==> config.mk <==
export PLATFORM = asap7
export DESIGN_NAME = gmii_cmd_rx
export DESIGN_NICKNAME = d
export VERILOG_FILES = /design/src/rtl/gmii_cmd_pkg.sv /design/src/rtl/crc32_d8.sv /design/src/rtl/gmii_cmd_rx.sv
export SDC_FILE = /design/constraint.sdc
export NUM_CORES = 1
export LEC_CHECK = 0
export BUFFER_PORTS_ARGS = -buffer_cell BUFx2_ASAP7_75t_R
export CAP_MARGIN = 20
export CORE_MARGIN = 2
export CORE_UTILIZATION = 35
export CORNER = WC
export DETAILED_ROUTE_END_ITERATION = 10
export PLACE_DENSITY = 0.62
export REMOVE_ABC_BUFFERS = 1
export SYNTH_ARGS = -nofsm -noshare
export SYNTH_HDL_FRONTEND = slang
export SYNTH_HIERARCHICAL = 1
export SYNTH_MINIMUM_KEEP_SIZE = 0
export SYNTH_SLANG_ARGS = --single-unit
==> constraint.sdc <==
# times in ps, capacitances in fF
create_clock -name rx_clk -period 844 [get_ports rx_clk]
set_clock_uncertainty 10 [all_clocks]
set_input_delay 84.4 -clock rx_clk [delete_from_list [all_inputs] [get_ports rx_clk]]
set_output_delay 84.4 -clock rx_clk [all_outputs]
set_load 10 [all_outputs]
==> src/rtl/gmii_cmd_pkg.sv <==
// Shared types and constants for the GMII control-channel command decoder.
// Offsets count bytes after the SFD.
package gmii_cmd_pkg;

   typedef enum logic [2:0] {
      S_IDLE,
      S_PRE,
      S_HDR,
      S_PAY,
      S_DROP
   } state_t;

   localparam logic [10:0] OFF_XSTART = 11'd15;
   localparam logic [10:0] OFF_XSTOP  = 11'd17;
   localparam logic [10:0] OFF_YSTART = 11'd19;
   localparam logic [10:0] OFF_YSTOP  = 11'd21;
   localparam logic [10:0] OFF_CMD    = 11'd23;

   localparam logic [7:0] CMD_START = 8'hFF;
   localparam logic [7:0] CMD_STOP  = 8'h00;
   localparam logic [7:0] PRE_BYTE  = 8'h55;
   localparam logic [7:0] SFD_BYTE  = 8'hD5;

   localparam logic [31:0] CRC_RESIDUE = 32'hC704DD7B;

   localparam logic [10:0] MIN_LEN_FCS   = 11'd64;
   localparam logic [10:0] MIN_LEN_NOFCS = 11'd24;

   function automatic logic [31:0] bitrev32(input logic [31:0] v);
      logic [31:0] r;
      for (int i = 0; i < 32; i++) r[i] = v[31-i];
      return r;
   endfunction

endpackage

==> src/rtl/crc32_d8.sv <==
// Byte-wide IEEE 802.3 CRC-32, reflected (LSB first), init 0xFFFFFFFF.
// The register is not inverted; crc is the raw running remainder.
module crc32_d8 (
   input  logic        rx_clk,
   input  logic        reset,
   input  logic        init,
   input  logic        en,
   input  logic [7:0]  d,
   output logic [31:0] crc
);

   localparam logic [31:0] POLY_R = 32'hEDB88320;

   function automatic logic [31:0] step(input logic [31:0] c,
                                        input logic [7:0]  b);
      logic [31:0] r;
      r = c ^ {24'h0, b};
      for (int i = 0; i < 8; i++)
         r = r[0] ? ((r >> 1) ^ POLY_R) : (r >> 1);
      return r;
   endfunction

   always_ff @(posedge rx_clk or negedge reset) begin
      if (!reset)
         crc <= 32'hFFFF_FFFF;
      else if (init)
         crc <= 32'hFFFF_FFFF;
      else if (en)
         crc <= step(crc, d);
   end

endmodule

==> src/rtl/gmii_cmd_rx.sv <==
// Parses host command frames on GMII RX and commits a capture window
// and capture-enable level once the whole frame has been validated.
module gmii_cmd_rx
   import gmii_cmd_pkg::*;
#(
   parameter logic [47:0] MAC_ADDR  = 48'h0EDA_0203_0405,
   parameter bit          CHECK_FCS = 1'b1,
   parameter int          MAX_LEN   = 1522
) (
   input  logic        rx_clk,
   input  logic        reset,
   input  logic [7:0]  gmii_rxd,
   input  logic        gmii_rx_dv,
   input  logic        gmii_rx_er,
   output logic [15:0] xstart,
   output logic [15:0] xstop,
   output logic [15:0] ystart,
   output logic [15:0] ystop,
   output logic        capture_en,
   output logic        cfg_valid,
   output logic        frame_err
);

   localparam logic [10:0] MIN_LEN = CHECK_FCS ? MIN_LEN_FCS : MIN_LEN_NOFCS;
   localparam logic [10:0] MAX_CNT = 11'(MAX_LEN);

   logic [7:0]  rxd_q;
   logic        dv_q;
   logic        er_q;

   state_t      state;
   logic [10:0] cnt;
   logic        uc_ok;
   logic        bc_ok;
   logic [15:0] xs_sh;
   logic [15:0] xe_sh;
   logic [15:0] ys_sh;
   logic [15:0] ye_sh;
   logic [7:0]  cmd_sh;
   logic        commit_p;
   logic        err_p;

   logic [31:0] crc;
   logic        crc_init;
   logic        crc_en;
   logic [7:0]  mac_byte;
   logic        uc_m;
   logic        bc_m;
   logic        ok_all;

   always_ff @(posedge rx_clk or negedge reset) begin
      if (!reset) begin
         rxd_q <= 8'h00;
         dv_q  <= 1'b0;
         er_q  <= 1'b0;
      end else begin
         rxd_q <= gmii_rxd;
         dv_q  <= gmii_rx_dv;
         er_q  <= gmii_rx_er;
      end
   end

   assign crc_init = (state == S_PRE) && dv_q && !er_q
                     && (rxd_q == SFD_BYTE);
   assign crc_en   = ((state == S_HDR) || (state == S_PAY)) && dv_q;

   crc32_d8 u_crc (
      .rx_clk (rx_clk),
      .reset  (reset),
      .init   (crc_init),
      .en     (crc_en),
      .d      (rxd_q),
      .crc    (crc)
   );

   always_comb begin
      mac_byte = MAC_ADDR[47:40];
      case (cnt[2:0])
         3'd1:    mac_byte = MAC_ADDR[39:32];
         3'd2:    mac_byte = MAC_ADDR[31:24];
         3'd3:    mac_byte = MAC_ADDR[23:16];
         3'd4:    mac_byte = MAC_ADDR[15:8];
         3'd5:    mac_byte = MAC_ADDR[7:0];
         default: ;
      endcase
   end

   assign uc_m = uc_ok && (rxd_q == mac_byte);
   assign bc_m = bc_ok && (rxd_q == 8'hFF);

   // Residue is compared in MSB-first bit order against the reflected register.
   assign ok_all = (cnt >= MIN_LEN)
                   && (!CHECK_FCS || (bitrev32(crc) == CRC_RESIDUE))
                   && ((cmd_sh == CMD_START) || (cmd_sh == CMD_STOP))
                   && (xs_sh <= xe_sh)
                   && (ys_sh <= ye_sh);

   always_ff @(posedge rx_clk or negedge reset) begin
      if (!reset) begin
         state    <= S_IDLE;
         cnt      <= 11'd0;
         uc_ok    <= 1'b0;
         bc_ok    <= 1'b0;
         xs_sh    <= 16'h0;
         xe_sh    <= 16'h0;
         ys_sh    <= 16'h0;
         ye_sh    <= 16'h0;
         cmd_sh   <= 8'h00;
         commit_p <= 1'b0;
         err_p    <= 1'b0;
      end else begin
         commit_p <= 1'b0;
         err_p    <= 1'b0;
         unique case (state)
            S_IDLE: begin
               if (dv_q)
                  state <= (!er_q && rxd_q == PRE_BYTE) ? S_PRE : S_DROP;
            end
            S_PRE: begin
               if (!dv_q)
                  state <= S_IDLE;
               else if (er_q)
                  state <= S_DROP;
               else if (rxd_q == SFD_BYTE) begin
                  state <= S_HDR;
                  cnt   <= 11'd0;
                  uc_ok <= 1'b1;
                  bc_ok <= 1'b1;
               end else if (rxd_q != PRE_BYTE)
                  state <= S_DROP;
            end
            S_HDR: begin
               if (!dv_q) begin
                  state <= S_IDLE;
                  err_p <= 1'b1;
               end else if (er_q) begin
                  state <= S_DROP;
                  err_p <= 1'b1;
               end else if (!uc_m && !bc_m) begin
                  // Frames for another station are filtered, not errors.
                  state <= S_DROP;
               end else begin
                  uc_ok <= uc_m;
                  bc_ok <= bc_m;
                  cnt   <= cnt + 11'd1;
                  if (cnt == 11'd5)
                     state <= S_PAY;
               end
            end
            S_PAY: begin
               if (!dv_q) begin
                  state    <= S_IDLE;
                  commit_p <= ok_all;
                  err_p    <= !ok_all;
               end else if (er_q || cnt == MAX_CNT) begin
                  state <= S_DROP;
                  err_p <= 1'b1;
               end else begin
                  cnt <= (cnt == 11'h7FF) ? cnt : cnt + 11'd1;
                  case (cnt)
                     OFF_XSTART:         xs_sh[15:8] <= rxd_q;
                     OFF_XSTART + 11'd1: xs_sh[7:0]  <= rxd_q;
                     OFF_XSTOP:          xe_sh[15:8] <= rxd_q;
                     OFF_XSTOP + 11'd1:  xe_sh[7:0]  <= rxd_q;
                     OFF_YSTART:         ys_sh[15:8] <= rxd_q;
                     OFF_YSTART + 11'd1: ys_sh[7:0]  <= rxd_q;
                     OFF_YSTOP:          ye_sh[15:8] <= rxd_q;
                     OFF_YSTOP + 11'd1:  ye_sh[7:0]  <= rxd_q;
                     OFF_CMD:            cmd_sh      <= rxd_q;
                     default: ;
                  endcase
               end
            end
            S_DROP: begin
               if (!dv_q)
                  state <= S_IDLE;
            end
            default: state <= S_IDLE;
         endcase
      end
   end

   always_ff @(posedge rx_clk or negedge reset) begin
      if (!reset) begin
         xstart     <= 16'h0;
         xstop      <= 16'h0;
         ystart     <= 16'h0;
         ystop      <= 16'h0;
         capture_en <= 1'b0;
         cfg_valid  <= 1'b0;
         frame_err  <= 1'b0;
      end else begin
         cfg_valid <= commit_p;
         frame_err <= err_p;
         if (commit_p) begin
            xstart     <= xs_sh;
            xstop      <= xe_sh;
            ystart     <= ys_sh;
            ystop      <= ye_sh;
            capture_en <= (cmd_sh == CMD_START);
         end
      end
   end

endmodule
==> results.py, run 1 <==
metrics = {
    "finish": {
        "fillers": 2185,
        "seq_area_um2": 75.4,
        "final_nets": 1379,
        "mostFrequentLayoutCells": "DFFASRHQNx1, TIEHIx1, INVx1",
        "multi_input_area_um2": 73.1,
        "antenna_cells": 0,
        "layout-drive-gt1-share_pct": 31.4,
        "final_area_um2": 186,
        "areaGrowthSynthToFinish_pct": 15.5,
    },
    "yosys": {
        "seq_area_frac_synth_pct": 46.9,
        "avgSynthCellArea_um2": 0.147,
        "async_flop_share_pct": 100,
        "syn_inst": 1095,
        "synth-xor-area-share_pct": 10.8,
        "synth_compound_area_share_pct": 18.2,
        "yosys.area_share.simple_pct": 16.1,
        "yosys_warnings": 33,
        "synth_area_um2": 161,
        "synth_comb_area_leader": "compound AO/OA/AOI/OAI gates",
        "synth-adder-area-share_pct": 0.326,
        "ys_ff_latch": 199,
        "synth_cell_types": 42,
        "yosys_most_used_dff": "DFFASRHQNx1",
    },
    "route": {
        "routed_wl_mm": 3.24,
        "viasPerCell": 6.79,
        "firstDrtPassIters": 5,
        "post-route-drc-count": 0,
        "via_count": 10437,
        "final_antenna_net_count": 0,
        "drt_iter0_markers": 226,
        "wl_per_cell_um": 2.11,
    },
    "placed_design": {
        "placed_area_um2": 176,
        "io_buffers": 78,
        "place.gp.congestion": 0.569,
        "dp_hpwl_mm": 2.31,
    },
    "worst_setup_path": {
        "cp_max_fo": 18,
        "path_common_cell": "OA211x2",
        "worstSetupStartpointType": "flip-flop",
        "critPathMaxStageDelay_ps": 159,
        "rr_worst_depth": 7,
        "slowest_stage": "DFFASRHQNx1",
        "end_kind": "flip-flop",
        "cp.arrival_ps": 762,
        "required_ps": 914,
        "endpoint": "cnt[10]",
        "rr_endpoint": "cnt[10]",
        "cp-startpoint": "cnt[1]",
        "reg2reg_from": "cnt[1]",
        "path_class": "reg -> reg",
        "path_cells": "OR5x2 > OR5x1 > OA211x2 > OA211x2 > OA211x2 > NAND2x1 > AO32x1",
        "rrSetupSlack_ps": 152,
    },
    "grt": {
        "grt_usage_pct": 6.08,
        "grt_pass1_vias": 9347,
        "grt_pass1_wl_mm": 5.12,
        "grt_max_degree": 95,
        "overflow": 0,
    },
    "sta": {
        "tightest_slew_ps": 259,
        "fin_setup_tns_ps": 0,
        "slew_headroom_pct": 19.1,
        "finalHoldViolations": 0,
        "max_freq_mhz": 1450,
        "rsz0062_at_grt": "false",
        "hold_ws_ps": 10.7,
        "period_minus_slack_ps": 692,
        "fin_crit_sh_pct": 81.9,
        "setup_viol": 0,
        "finalMaxSlewViolations": 0,
    },
    "power_and_ir_drop": {
        "peakVddDrop_v": 0.00136,
        "power_leakage_nw": 2180,
        "cellPowerDensity_nw_per_um2": 2100,
    },
    "clocking": {
        "numCtsBuffers": 17,
        "htree_levels": 4,
        "path_clk_slew_ps": 21,
        "clockBufferDepth": 2,
        "cts_tree": "done",
        "cts_resized": 0,
        "root_buffer": "BUFx8",
        "clkLatencyLatePin_ps": 116,
        "cts.sinks": 199,
    },
    "floorplan": {
        "die_h_um": 25.4,
        "core_um2": 450,
        "die-area_um2": 648,
        "num_rows": 78,
        "dieWidth_um": 25.4,
        "num_io_pins": 79,
        "start_util_pct": 35.8,
    },
    "worst_hold_path": {
        "hp-class": "in -> reg",
    },
    "run_status": {
        "outcome": "finished clean",
    },
    "run": {
        "drv_cap": 0,
    },
}
-- flip-flops by register name (all words and copies together) (netlist names), 3 cells and up --
name and flops:
ystop 16, cnt 11, ystart 16, xstop 16
rxd_q 8, xe_sh 16, ye_sh 16, cmd_sh 8
xs_sh 16, state 3, xstart 16, u_crc/crc 32
ys_sh 16
-- through the flow --
stage	setup WS (ps)	std cells	utilization (%)	power [mW]
after global routing	147	1536	41.3	0.403
after global placement	174	1481	39.2	0.172
after detailed placement	169	1481	39.2	0.172
final	152	1536	41.3	0.390
after CTS	160	1535	41.3	0.393
after floorplan	-373	1236	-	0.163
-- worst min path at each step --
stage                      startpoint      endpoint  depth (start not counted)
after detailed placement        err_p     frame_err                          1
after floorplan                 reset  u_crc/crc[0]                          0
final                     gmii_rxd[6]      rxd_q[6]                          3
after CTS                       reset      rxd_q[4]                          2
after global placement          err_p     frame_err                          1
after global routing       gmii_rx_er          er_q                          3
-- cell type report --
type | instances | area share (%)
flip-flops and latches | 199 | 40.5
repair buffers | 112 | 4.53
inverters | 178 | 4.20
clock inverters | 12 | 1.13
tie cells | 199 | 4.68
well taps | 156 | 2.45
clock buffers | 20 | 3.17
multi-input cells | 660 | 39.3
-- what timing repair did --
item,4_1_cts,5_1_grt
hold endpoints to repair,51,2
endpoints found under the setup margin,0,0
setup buffers,0,0
hold buffers,22,1
-- synthesized netlist by cell type (6+ instances only) --
master         n  share of area [%]
OR2x2         10               0.54
XNOR2x2       75                7.5
OA211x2       14                1.0
NAND2x1      165                9.0
XNOR2x1       11                1.2
DFFASRHQNx1  199                 47
AND2x2        13               0.71
AOI22x1       28                2.5
AO21x1        45                2.4
XOR2x2        20                2.0
BUFx3          7               0.38
AO32x1         6               0.43
AND3x1         7               0.38
OR5x1          8               0.58
OA21x2       146                9.3
OR4x1         15               0.95
INVx1        177                4.8
OR3x1         16               0.87
NOR2x1        18               0.98
AND4x1        12               0.76
OAI21x1        9               0.65
AND5x1         9               0.65
BUFx2         45                2.0
-- critical path: cells and delay by family, from the launching register on --
| family | cells | cell delay (ps) |
|---|---|---|
| DFF | 1 | 159 |
| and+or+nand+nor | 3 | 230 |
| AOI/OAI and AO/OA | 4 | 251 |
-- report_power, final --
group          total, mW  internal [mW]  leakage, nW  switching (mW)
clock network      0.219          0.125          150          0.0943
logic             0.0457         0.0191         1670          0.0249
registers          0.126          0.122          363         0.00298
total              0.390          0.266         2180           0.122
-- layer usage --
layer	global-route usage (%)	routed length [µm]
M4	1.40	210
M7	0	0
M2	14.8	1350
M3	12.2	1620
M6	0	0
M5	1.24	64
-- logic make-up (layout without fill, tap and decap cells) --
| family | after synthesis | in the layout |
|---|---|---|
| adder cells (fa/ha/maj) | 4 | 4 |
| buffers and inverters | 234 | 322 |
| other | 2 | 199 |
| flip-flops | 199 | 199 |
| XOR/XNOR | 107 | 107 |
| AND/OR/NAND/NOR | 281 | 281 |
| AO/OA/AOI/OAI | 268 | 268 |
No activity file was read; power rests on OpenSTA's default activity.
==> run 2: changes to the inputs <==
clock period = 720 ps   (was 844 ps; I/O delays follow)
==> results.py, run 2 (synthesis results as in run 1) <==
metrics = {
    "run_status": {
        "outcome": "finished clean",
    },
    "sta": {
        "fin_crit_sh_pct": 88.4,
        "finalMaxSlewViolations": 0,
        "tightest_slew_ps": 284,
        "max_freq_mhz": 1570,
        "rsz0062_at_grt": "false",
        "finalHoldViolations": 0,
        "slew_headroom_pct": 11.2,
        "setup_viol": 0,
        "period_minus_slack_ps": 636,
        "fin_setup_tns_ps": 0,
    },
    "route": {
        "firstDrtPassIters": 4,
        "post-route-drc-count": 0,
        "routed_wl_mm": 3.30,
        "wl_m2_mm": 1.37,
        "wl_m3_mm": 1.64,
        "drt_iter0_markers": 249,
        "wl_per_cell_um": 2.12,
        "final_antenna_net_count": 0,
        "m4_length_um": 215,
        "via_count": 10578,
        "viasPerCell": 6.79,
    },
    "floorplan": {
        "die-area_um2": 648,
        "num_io_pins": 79,
        "die_h_um": 25.4,
        "num_rows": 78,
        "start_util_pct": 35.8,
        "dieWidth_um": 25.4,
        "core_um2": 450,
    },
    "power_and_ir_drop": {
        "cellPowerDensity_nw_per_um2": 2470,
        "power_leakage_nw": 2210,
        "total_power_mw": 0.462,
        "peakVddDrop_v": 0.00167,
    },
    "worst_setup_path": {
        "worstSetupStartpointType": "flip-flop",
        "cp.arrival_ps": 709,
        "end_kind": "flip-flop",
        "rrSetupSlack_ps": 84,
        "reg2reg_from": "cnt[1]",
        "rr_endpoint": "cnt[7]",
        "cp-startpoint": "cnt[1]",
        "required_ps": 793,
        "path_class": "reg -> reg",
        "rr_worst_depth": 8,
        "cp_max_fo": 18,
    },
    "finish": {
        "areaGrowthSynthToFinish_pct": 16.5,
        "fin_util_pct": 41.6,
        "largest_reg_flops": 32,
        "fillers": 2191,
        "antenna_cells": 0,
        "regMostFlops": "u_crc/crc",
        "mostFrequentLayoutCells": "DFFASRHQNx1, TIEHIx1, INVx1",
        "stdcell_count": 1558,
        "layout-drive-gt1-share_pct": 32.5,
        "final_nets": 1401,
    },
    "run": {
        "drv_cap": 0,
    },
    "clocking": {
        "clockBufferDepth": 2,
        "htree_levels": 4,
        "root_buffer": "BUFx8",
        "numCtsBuffers": 17,
        "cts_resized": 0,
        "postCtsSetupBuffers": 0,
        "clkLatencyLatePin_ps": 119,
        "cts_tree": "done",
        "cts.sinks": 199,
        "path_clk_slew_ps": 22,
        "holdBufCountCts": 33,
    },
    "worst_hold_path": {
        "hp-class": "in -> async",
    },
    "placed_design": {
        "place.gp.congestion": 0.566,
        "io_buffers": 78,
        "dp_hpwl_mm": 2.36,
        "dp.cells": 1493,
    },
    "grt": {
        "overflow": 0,
        "grt_pass1_wl_mm": 5.16,
        "grt_usage_pct": 6.16,
        "grt_pass1_vias": 9508,
        "grt_max_degree": 95,
    },
}
run 2: cell count changes in the layout (fill, tap and decap cells not counted):
cell	delta
BUFx2	+23
BUFx5	-1
INVx3	-3
CKINVDCx6p67	-1
INVx8	+3
BUFx8	-1
BUFx3	+1
INVx4	-1
INVx6	+2
run 2: where the power goes:
group	internal, mW	switching [mW]	total [mW]	leakage [nW]
Combinational	0.0236	0.0313	0.0566	1690
Clock	0.146	0.114	0.260	154
Sequential	0.143	0.00164	0.145	363
run 2: metal layers:
layer	GRT usage (%)	vias up
M7	0	-
M6	0	0
M5	1.32	2
M4	1.48	78
M3	12.5	490
M2	14.7	6091
M1	-	3917
run 2: final cells by class:
class | instances | area, µm² | share of cell area (%)
well taps | 156 | 4.55 | 2.43
clock buffers | 20 | 5.79 | 3.09
inverters | 178 | 7.81 | 4.17
tie cells | 199 | 8.70 | 4.64
repair buffers | 134 | 10.0 | 5.33
multi-input cells | 660 | 73.1 | 39.0
clock inverters | 12 | 2.11 | 1.13
flip-flops and latches | 199 | 75.4 | 40.2
run 2: how the worst max path moves through the flow:
stage / slack [ps] / end / cells after the start
final: 84 / cnt[7] / 8
after global routing: 74 / cnt[7] / 8
after CTS: 96 / cnt[7] / 8
after detailed placement: 103 / cnt[7] / 8
after global placement: 114 / cnt[7] / 8
after floorplan: -497 / ystop[8] / 3
run 2: worst max-delay path: stages (launching register included):
cell and delay [ps]:
DFFASRHQNx1 89, BUFx2 66, INVx1 65, OR4x1 78, AOI221x1 29, OA211x2 53
OA211x2 95, AND5x1 77, OR2x2 30
run 2: stage by stage:
| step | setup slack [ps] | hold slack, ps | cell area [µm²] |
|---|---|---|---|
| global route | 73.5 | 13.4 | 188 |
| global placement | 114 | 60.3 | 177 |
| finish | 83.6 | 11.5 | 188 |
| floorplan | -497 | 19.2 | 165 |
| CTS | 96.2 | 12.4 | 188 |
| detailed placement | 103 | 57.8 | 177 |
